`src/rtl/bgr_trim_sar_ctrl.sv`:
```
// Successive-approximation trim controller for the bandgap reference trim DAC.
// Define BGR_TRIM_AVG_EN to decide each bit by a 3-sample majority vote.
//
// state  | meaning
// IDLE   | waiting for a start edge, trim_code holds its last value
// SETTLE | trial bit applied, waiting for the analog path to settle
// SAMPLE | capture the comparator and resolve the current bit
// DONE   | search finished, result and done held until the next start edge
module bgr_trim_sar_ctrl #(
   parameter int TRIM_W     = 6,
   parameter int SETTLE_CYC = 16
) (
   input  logic              clk,
   input  logic              rst_n,
   input  logic              ena,
   input  logic              start,
   input  logic              cmp,
   output logic [TRIM_W-1:0] trim_code,
   output logic              busy,
   output logic              done
);

   localparam int IDX_W = (TRIM_W > 2) ? $clog2(TRIM_W) : 1;
   localparam logic [TRIM_W-1:0] MID_CODE = {1'b1, {(TRIM_W-1){1'b0}}};
   localparam logic [7:0] CNT_LOAD = 8'(SETTLE_CYC - 1);
   localparam logic [IDX_W-1:0] IDX_TOP = IDX_W'(TRIM_W - 1);

   typedef enum logic [1:0] {IDLE, SETTLE, SAMPLE, DONE} state_t;

   state_t            state, state_nxt;
   logic [7:0]        cnt, cnt_nxt;
   logic [IDX_W-1:0]  idx, idx_nxt;
   logic [TRIM_W-1:0] trim, trim_nxt;
   logic              cmp_m, cmp_s;
   logic              start_q, start_arm, start_edge;
   logic              decide, decide_vld;
`ifdef BGR_TRIM_AVG_EN
   logic [1:0]        smp_cnt, smp_cnt_nxt;
   logic [1:0]        votes, votes_nxt;
`endif

   // start_arm keeps a start line still high across a reset from counting as an edge
   assign start_edge = start & ~start_q & start_arm;

   always_comb begin
      state_nxt  = state;
      cnt_nxt    = cnt;
      idx_nxt    = idx;
      trim_nxt   = trim;
      decide     = cmp_s;
      decide_vld = 1'b1;
`ifdef BGR_TRIM_AVG_EN
      smp_cnt_nxt = smp_cnt;
      votes_nxt   = votes;
`endif
      case (state)
         IDLE, DONE: begin
            if (start_edge) begin
               trim_nxt  = MID_CODE;
               idx_nxt   = IDX_TOP;
               cnt_nxt   = CNT_LOAD;
               state_nxt = SETTLE;
            end
         end
         SETTLE: begin
            if (cnt == 8'd0) begin
               state_nxt = SAMPLE;
`ifdef BGR_TRIM_AVG_EN
               smp_cnt_nxt = 2'd0;
`endif
            end else begin
               cnt_nxt = cnt - 8'd1;
            end
         end
         SAMPLE: begin
`ifdef BGR_TRIM_AVG_EN
            if (smp_cnt != 2'd2) begin
               votes_nxt[smp_cnt[0]] = cmp_s;
               smp_cnt_nxt = smp_cnt + 2'd1;
               decide_vld  = 1'b0;
            end else begin
               decide = (votes[0] & votes[1]) | (votes[0] & cmp_s) | (votes[1] & cmp_s);
            end
`endif
            if (decide_vld) begin
               if (decide) trim_nxt[idx] = 1'b0;
               if (idx == '0) begin
                  state_nxt = DONE;
               end else begin
                  idx_nxt                = idx - 1'b1;
                  trim_nxt[idx - 1'b1]   = 1'b1;
                  cnt_nxt                = CNT_LOAD;
                  state_nxt              = SETTLE;
               end
            end
         end
         default: state_nxt = IDLE;
      endcase
   end

   always_ff @(posedge clk or negedge rst_n) begin
      if (!rst_n) begin
         state     <= IDLE;
         cnt       <= 8'd0;
         idx       <= '0;
         trim      <= MID_CODE;
         cmp_m     <= 1'b0;
         cmp_s     <= 1'b0;
         start_q   <= 1'b0;
         start_arm <= 1'b0;
`ifdef BGR_TRIM_AVG_EN
         smp_cnt   <= 2'd0;
         votes     <= 2'd0;
`endif
      end else if (ena) begin
         state   <= state_nxt;
         cnt     <= cnt_nxt;
         idx     <= idx_nxt;
         trim    <= trim_nxt;
         cmp_m   <= cmp;
         cmp_s   <= cmp_m;
         start_q <= start;
         if (!start) start_arm <= 1'b1;
`ifdef BGR_TRIM_AVG_EN
         smp_cnt <= smp_cnt_nxt;
         votes   <= votes_nxt;
`endif
      end
   end

   assign trim_code = trim;
   assign busy      = (state == SETTLE) || (state == SAMPLE);
   assign done      = (state == DONE);

endmodule

```
`config.mk`:
```
export PLATFORM = ihp-sg13g2
export DESIGN_NAME = bgr_trim_sar_ctrl
export DESIGN_NICKNAME = d
export VERILOG_FILES = /design/src/rtl/bgr_trim_sar_ctrl.sv
export SDC_FILE = /design/constraint.sdc
export NUM_CORES = 1
export LEC_CHECK = 0
export ABC_AREA = 1
export BUFFER_PORTS_ARGS = -buffer_cell sg13g2_buf_2
export CAP_MARGIN = 15
export CORE_ASPECT_RATIO = 2
export CORE_UTILIZATION = 28
export CTS_BUF_LIST = sg13g2_buf_4
export DETAILED_ROUTE_END_ITERATION = 8
export SLEW_MARGIN = 20
export SYNTH_ARGS = -nofsm -noshare
export SYNTH_HDL_FRONTEND = slang
export SYNTH_SLANG_ARGS = --single-unit
export TNS_END_PERCENT = 10
```
`constraint.sdc`:
```
create_clock -name clk -period 2.2 [get_ports clk]
set_clock_uncertainty 0.2 [all_clocks]
set_input_delay 0.55 -clock clk [delete_from_list [all_inputs] [get_ports clk]]
set_output_delay 0.55 -clock clk [all_outputs]
set_load 0.05 [all_outputs]
```
==> run metrics, run 1 <==
Final min period=1.55 ns; CP peak stage delay=0.18 ns; # setup viols final=0; Critical R2R Capture=trim_code[1]; core outline area=0.00784 sq mm; Longest Clk Path Bufs=2; Unique masters post-synth=20; max_cap viols=0; vias in the first global route=1009; # H-tree levels=2; Final GP Congestion=0.486; Synthesized Nets=160; NetSw=0.000501 W; Metal2 WL=2550 microns; clock share of power=0.119; FF-to-FF path depth=8; dpl cell area=0.00237 sq mm; Max Slew Vio Count=0; gate count after technology mapping=155; CTS root buf=buf_4; Via Count=1084; combinational power share=0.348; flop2flop setup slack=0.73 ns; Metal3 WL post-DR=1260 microns; drt wl/cell=22.8 microns; Mapped Avg Cell Area=14.4 sq um; final net count=183; antenna violations before repair=0; min-delay src=start_arm; worst r2r src=state[1]; n_taps=0; post-cts resize count=0; Post-CTS Hold Fix Bufs=0; GRT Total Usage=0.0391; clock latency on the worst-skew pair=0.19 ns; Max Used Layer=Metal4; routed wire length=4040 microns; Area Overhead vs Synth=9.33%; most common cell after layout, fill and taps aside=nand2_1; drt first pass iters=4; CTS tree=built; WS Path Type=input port to register; Congestion Overflow GR=0; crit path DAT=1.41 ns; WL Metal4=229 microns; DRT antenna net count=0; Max VDD drop=4310 uV; clk sinks=23; Slew headroom=0.898; worst min path class=register to register; Yosys reg bits=23; CP max-delay cell=nand2_1; Warnings, synthesis=1; Setup crit start kind=input port; Setup TNS Final=0 ns; worst-path cell chain=buf_2 > nand3_1 > nand3_1 > nand2_2 > buf_1 > nor2_2 > nand2_1 > nand2_1 > o21ai_1; Final Util=0.312; largest net degree at the start of global routing=9; FMAX=647 MHz; die area=0.0158 sq mm; setup repair bufs after CTS=0; pins over their fanout limit=0; CP max FO=7; PwrDens=608 mW/mm^2; post-DP HPWL=3160 microns; I/O pins=13; routed vias/inst=6.12; RSZ-0062 raised after global routing=no; die width=98.2 microns; First DRT Iteration DRCs=106; # DRC=0; status=finished, final reports clean; crit end category=register; post-synthesis sequential area ratio=0.504; sw frac=0.337; fin crit share=0.703; worst path bufs/invs=2; actual slew at the worst max-slew pin=0.255 ns; Leak=341 nW; share of layout cells above drive strength 1=0.147; Critical Path RT=2.06 ns; design area=0.00244 sq mm; Mapped Area=0.00224 sq mm; Flop pwr share=0.533; Pint=0.000984 W; commonest non-fill, non-tap cells in the layout=nand2_1 (34), nand3_1 (26), dfrbpq_1 (23), inv_1 (21); Hold Path Sink=start_arm; initial core utilization=0.285; port bufs=12; die height=161 microns; family with the most delay on the worst path=simple AND/OR/NAND/NOR gates; Num CTS Buffers=5; Row Count=33; hold slack=0.0931 ns; Hold Violations, Final=0; antenna cells=0; clk slew on worst S/H paths=0.05 ns; first-pass GRT wire length=6470 microns; Hold Crit Depth=2
## kinds of logic (layout without fill, tap and decap cells)
| group | count (synthesis) | after routing | share of synthesized area |
|---|---|---|---|
| and+or+nand+nor | 90 | 90 | 0.350 |
| AOI/OAI and AO/OA | 19 | 19 | 0.0795 |
| muxes | 1 | 1 | 0.00812 |
| buffers and inverters | 22 | 44 | 0.0584 |
| DFF | 23 | 23 | 0.504 |
## worst reg2reg max path, stage by stage, from the launching register on
cell and delay, ns:
dfrbpq_1 0.21, nand2b_2 0.18, nand3_1 0.09, nand2_2 0.09
buf_1 0.16, nor2_2 0.10, nand2_1 0.18, nand2_1 0.07
o21ai_1 0.07
## synth_stat cells
cell / instances / area, sq um
nor2_2: 5 / 54.4
nor2_1: 4 / 29.0
nand3_1: 26 / 236
nor3_1: 4 / 36.3
a22oi_1: 1 / 10.8
nand2_1: 34 / 247
mux2_1: 1 / 18.1
nand2_2: 2 / 21.8
buf_4: 1 / 14.5
a21o_1: 1 / 12.7
dfrbpq_1: 23 / 1130
or2_1: 1 / 9.07
a21oi_1: 5 / 45.4
inv_1: 20 / 109
buf_1: 1 / 7.26
nand4_1: 1 / 10.9
nand2b_2: 2 / 29.0
o21ai_1: 12 / 109
nand2b_1: 6 / 54.4
nor4_1: 5 / 54.4
## through the flow
stage,total power (W),setup slack [ns],cells
floorplan,0.00118,0.763,155
global placement,0.00131,0.481,171
detailed placement,0.00132,0.470,171
CTS,0.00150,0.651,177
global route,0.00158,0.541,177
finish,0.00148,0.653,177
## layout make-up
| class | count | area (sq um) |
|---|---|---|
| sequential | 23 | 1130 |
| multi-input combinational | 110 | 978 |
| inverter | 20 | 109 |
| clock inverter | 1 | 5.44 |
| clock buffer | 5 | 72.6 |
| fill | 555 | 5400 |
| timing repair buffer | 18 | 152 |
## per-layer routing
metal	vias up	global-route usage
Metal1	578	-
Metal2	476	0.123
Metal3	30	0.0427
Metal4	0	0
Metal5	-	0
## worst max-delay path by stage
| stage | start | endpoint | slack (ns) | cells past startpoint |
|---|---|---|---|---|
| 3_5_place_dp | start | trim_code[2] | 0.47 | 9 |
| 4_1_cts | state[1] | busy | 0.65 | 3 |
| 3_3_place_gp | start | trim_code[2] | 0.48 | 9 |
| 6_report | start | trim_code[1] | 0.65 | 9 |
| 2_1_floorplan | start | trim_code[3] | 0.76 | 8 |
| 5_1_grt | start | trim_code[2] | 0.54 | 9 |
## flip-flops by register name, indices dropped and copies added (netlist names)
| register | flops |
|---|---|
| cmp_m | 1 |
| cmp_s | 1 |
| cnt | 8 |
| idx | 3 |
| start_arm | 1 |
| start_q | 1 |
| state | 2 |
| trim_code | 6 |
## power groups by stage
stage | Combinational (W) | Clock [W] | Sequential [W]
2_1_floorplan | 0.000369 | 0 | 0.000812
3_3_place_gp | 0.000511 | 0 | 0.000802
3_5_place_dp | 0.000517 | 0 | 0.000801
4_1_cts | 0.000519 | 0.000183 | 0.000794
5_1_grt | 0.000576 | 0.000199 | 0.000804
6_report | 0.000517 | 0.000177 | 0.000791
(Power assumes the default switching activity.)
==> inputs of run 2 (changes only) <==
Clock period 2.2 ns to 1.4 ns, I/O delays scaled along.
==> run metrics, run 2 (synthesized netlist as in run 1, its figures left out) <==
fin crit share=0.931; min-delay src=start_arm; Largest register FFs=8; dpl cell area=0.00246 sq mm; crit end category=output pin; Leak=336 nW; Slew headroom=0.924; port bufs=12; Final min period=1.30 ns; I/O pins=13; PwrDens=949 mW/mm^2; FMAX=767 MHz; Critical R2R Capture=cnt[5]; DRT antenna net count=0; Fill cells=549; crit path DAT=0.75 ns; die width=98.2 microns; Hold Violations, Final=0; die height=161 microns; antenna violations before repair=0; die area=0.0158 sq mm; Congestion Overflow GR=0; Setup TNS Final=0 ns; post-DP HPWL=3320 microns; # setup viols final=0; worst setup path end=busy; initial core utilization=0.285; CP max FO=4; drt wl/cell=21.7 microns; Num CTS Buffers=5; Max VDD drop=5220 uV; CTS tree=built; CP startpoint=state[0]; Area Overhead vs Synth=14.1%; Setup crit start kind=register; WS Path Type=register to output pin; flop2flop setup slack=0.11 ns; Critical Path RT=0.85 ns; Final GP Congestion=0.483; Post-CTS Hold Fix Bufs=0; Row Count=33; n_taps=0; worst min path class=register to register; # H-tree levels=2; slack of the critical path=0.0967 ns; Final Util=0.325; Reg area=0.00113 sq mm; FF-to-FF path depth=7; antenna cells=0; share of layout cells above drive strength 1=0.174; design area=0.00255 sq mm; First DRT Iteration DRCs=89; Non-Filler Instances=190; dpl ws=0.0117 ns; GRT Total Usage=0.0396; # DRC=0; Via Count=1158; CTS root buf=buf_4; Max Slew Vio Count=0; most common cell after layout, fill and taps aside=nand2_1; status=finished, final reports clean; pins over their fanout limit=0; clock latency on the worst-skew pair=0.19 ns; Biggest register=cnt; routed vias/inst=6.09; clk slew on worst S/H paths=0.04 ns; max_cap viols=0; actual slew at the worst max-slew pin=0.189 ns; first-pass GRT wire length=6820 microns; vias in the first global route=1111; clk sinks=23; RSZ-0062 raised after global routing=no; commonest non-fill, non-tap cells in the layout=nand2_1 (34), nand3_1 (26), dfrbpq_1 (23), inv_1 (20), buf_2 (18); routed wire length=4120 microns; drt first pass iters=4; worst r2r src=idx[0]; core outline area=0.00784 sq mm; Cells after DPL=183; Longest Clk Path Bufs=2; largest net degree at the start of global routing=9; final net count=196; area of the multi-input gates=978 sq um
## run 2: cell types whose count changed in the layout (fill, tap and decap cells not counted)
cell and change:
buf_2 +6, inv_2 +1, inv_1 -1, buf_1 +7
## run 2: where the power goes
| group | switching (W) | internal (W) |
|---|---|---|
| clock network | 0.000144 | 0.000134 |
| logic | 0.000586 | 0.000321 |
| registers | 0.0000899 | 0.00115 |
## run 2: through the flow
step                total power, W  hold WS, ns
finish                     0.00242       0.0857
global route               0.00258        0.111
CTS                        0.00242       0.0874
detailed placement         0.00214       0.0748
global placement           0.00214       0.0698
floorplan                  0.00186       0.0597
## run 2: routing by layer
layer	global-route usage	up-vias	routed length [microns]
Metal2	0.125	517	2600
Metal4	0	0	219
Metal3	0.0430	36	1300
Metal1	-	605	-
Metal5	0	-	0
## run 2: worst min-delay path by stage
stage	endpoint	slack [ns]	depth (start not counted)
floorplan	start_arm	0.06	2
global placement	start_arm	0.07	2
detailed placement	start_arm	0.07	2
CTS	start_arm	0.09	2
global route	start_arm	0.11	2
finish	start_arm	0.09	2
## run 2: timing repair
action,CTS,global route
resized for setup,0,1
setup buffers,0,1
setup endpoints to repair,0,7
## run 2: critical path: stages, from the launching register on
cell and delay [ns]:
dfrbpq_1 0.21, nand2b_2 0.15, nand2_1 0.06, buf_2 0.15
## run 2: layout make-up
cell class | instances | share of cell area
Inverter | 20 | 0.0434
Clock buffer | 5 | 0.0284
Sequential cell | 23 | 0.442
Multi-Input combinational cell | 110 | 0.383
Clock inverter | 1 | 0.00213
Timing Repair Buffer | 31 | 0.101
==> inputs of run 3 (changes only) <==
Settings changed: CTS_BUF_LIST sg13g2_buf_4 to sg13g2_buf_8, PLACE_DENSITY set to 0.42.
==> run metrics, run 3 (synthesized netlist as in run 1, its figures left out) <==
Post-CTS Hold Fix Bufs=0; worst-path cell chain=nand2b_2 > nand2_1 > buf_2; Slew headroom=0.901; n_taps=0; routed wire length=4480 microns; initial core utilization=0.285; Num CTS Buffers=5; Setup TNS Final=0 ns; Congestion Overflow GR=0; CP peak stage delay=0.20 ns; actual slew at the worst max-slew pin=0.248 ns; antenna cells=0; family with the most delay on the worst path=simple AND/OR/NAND/NOR gates; Area Overhead vs Synth=17.1%; antenna violations before repair=0; GRT Total Usage=0.0444; die width=98.2 microns; die height=161 microns; Max VDD drop=3870 uV; vias in the first global route=1131; Setup crit start kind=register; Final GP Congestion=0.447; design area=0.00262 sq mm; pins over their fanout limit=0; I/O pins=13; FMAX=791 MHz; CP max-delay cell=dfrbpq_1; Max Slew Vio Count=0; CTS root buf=buf_8; share of layout cells above drive strength 1=0.149; Hold Crit Depth=2; largest net degree at the start of global routing=9; CTS tree=built; Biggest register=cnt; Final min period=1.26 ns; # setup viols final=0; WS Path Type=register to output pin; status=finished, final reports clean; final net count=200; first-pass GRT wire length=7500 microns; Via Count=1115; Row Count=33; WL Metal4=156 microns; fin crit share=0.902; crit path DAT=0.71 ns; most common cell after layout, fill and taps aside=nand2_1; max_cap viols=0; core outline area=0.00784 sq mm; Critical Path RT=0.85 ns; PwrDens=993 mW/mm^2; First DRT Iteration DRCs=97; Longest Clk Path Bufs=2; drt wl/cell=23.1 microns; dpl cell area=0.00246 sq mm; Largest register FFs=8; Metal2 WL=2830 microns; Hold Violations, Final=0; worst min path class=register to register; RSZ-0062 raised after global routing=no; routed vias/inst=5.75; drt first pass iters=4; Metal3 WL post-DR=1490 microns; clk slew on worst S/H paths=0.03 ns; port bufs=12; crit end category=output pin; die area=0.0158 sq mm; FF-to-FF path depth=9; # H-tree levels=2; clock latency on the worst-skew pair=0.14 ns; clk sinks=23; Worst path depth=3; Leak=333 nW; worst path bufs/invs=1; DRT antenna net count=0; commonest non-fill, non-tap cells in the layout=nand2_1 (34), nand3_1 (26), dfrbpq_1 (23), buf_1 (21), inv_1 (20); post-DP HPWL=3610 microns; CP max FO=5; # DRC=0
==> run 3: cell types whose count changed in the layout (fill, tap and decap cells not counted), sizes merged <==
cell / delta
buf: +4
==> run 3: path summary, 6_finish.rpt <==
kind                                 end      from  slack (ns)
worst max-delay path                busy  state[0]        0.14
worst min-delay path               cmp_s     cmp_m        0.09
worst max register to register  state[1]    cnt[1]        0.14
worst min register to register     cmp_s     cmp_m        0.09
max in group asynchronous        start_q     rst_n        0.44
min in group asynchronous         cnt[2]     rst_n        0.24
==> run 3: cell type report <==
class	instances	area, sq um
fill	537	5230
sequential	23	1130
multi-input combinational	110	978
timing repair buffer	35	279
clock buffer	5	118
inverter	20	111
clock inverter	1	5.44
==> run 3: where the power goes <==
| part | internal, W | switching (W) | total [W] |
|---|---|---|---|
| sequential | 0.00115 | 0.0000939 | 0.00124 |
| combinational | 0.000327 | 0.000594 | 0.000921 |
| clock | 0.000266 | 0.000167 | 0.000433 |
| total | 0.00174 | 0.000856 | 0.00260 |
==> run 3: through the flow <==
stage	hold slack (ns)	power (W)	cells	worst slack (ns)	util
after global routing	0.115	0.00279	194	0.00672	0.334
after global placement	0.0719	0.00215	184	0.0364	0.314
final	0.0854	0.00260	194	0.137	0.334
after CTS	0.0893	0.00261	190	0.0543	0.330
after floorplan	0.0597	0.00186	155	0.163	-
after detailed placement	0.0804	0.00216	184	0.0313	0.314
==> run 3: timing repair <==
action,4_1_cts,5_1_grt
endpoints found under the setup margin,0,10
setup buffers,0,4
resized for setup,0,1
==> run 3: layer usage <==
metal,global-route usage,share of wire,vias to the layer above
Metal5,0,0,-
Metal1,-,-,614
Metal2,0.132,0.63,474
Metal3,0.0545,0.33,27
Metal4,0,0.035,0
==> run 3: worst min-delay path: stages (launching register included) <==
cell and delay, ns:
dfrbpq_1 0.18, nand2_1 0.04, o21ai_1 0.04
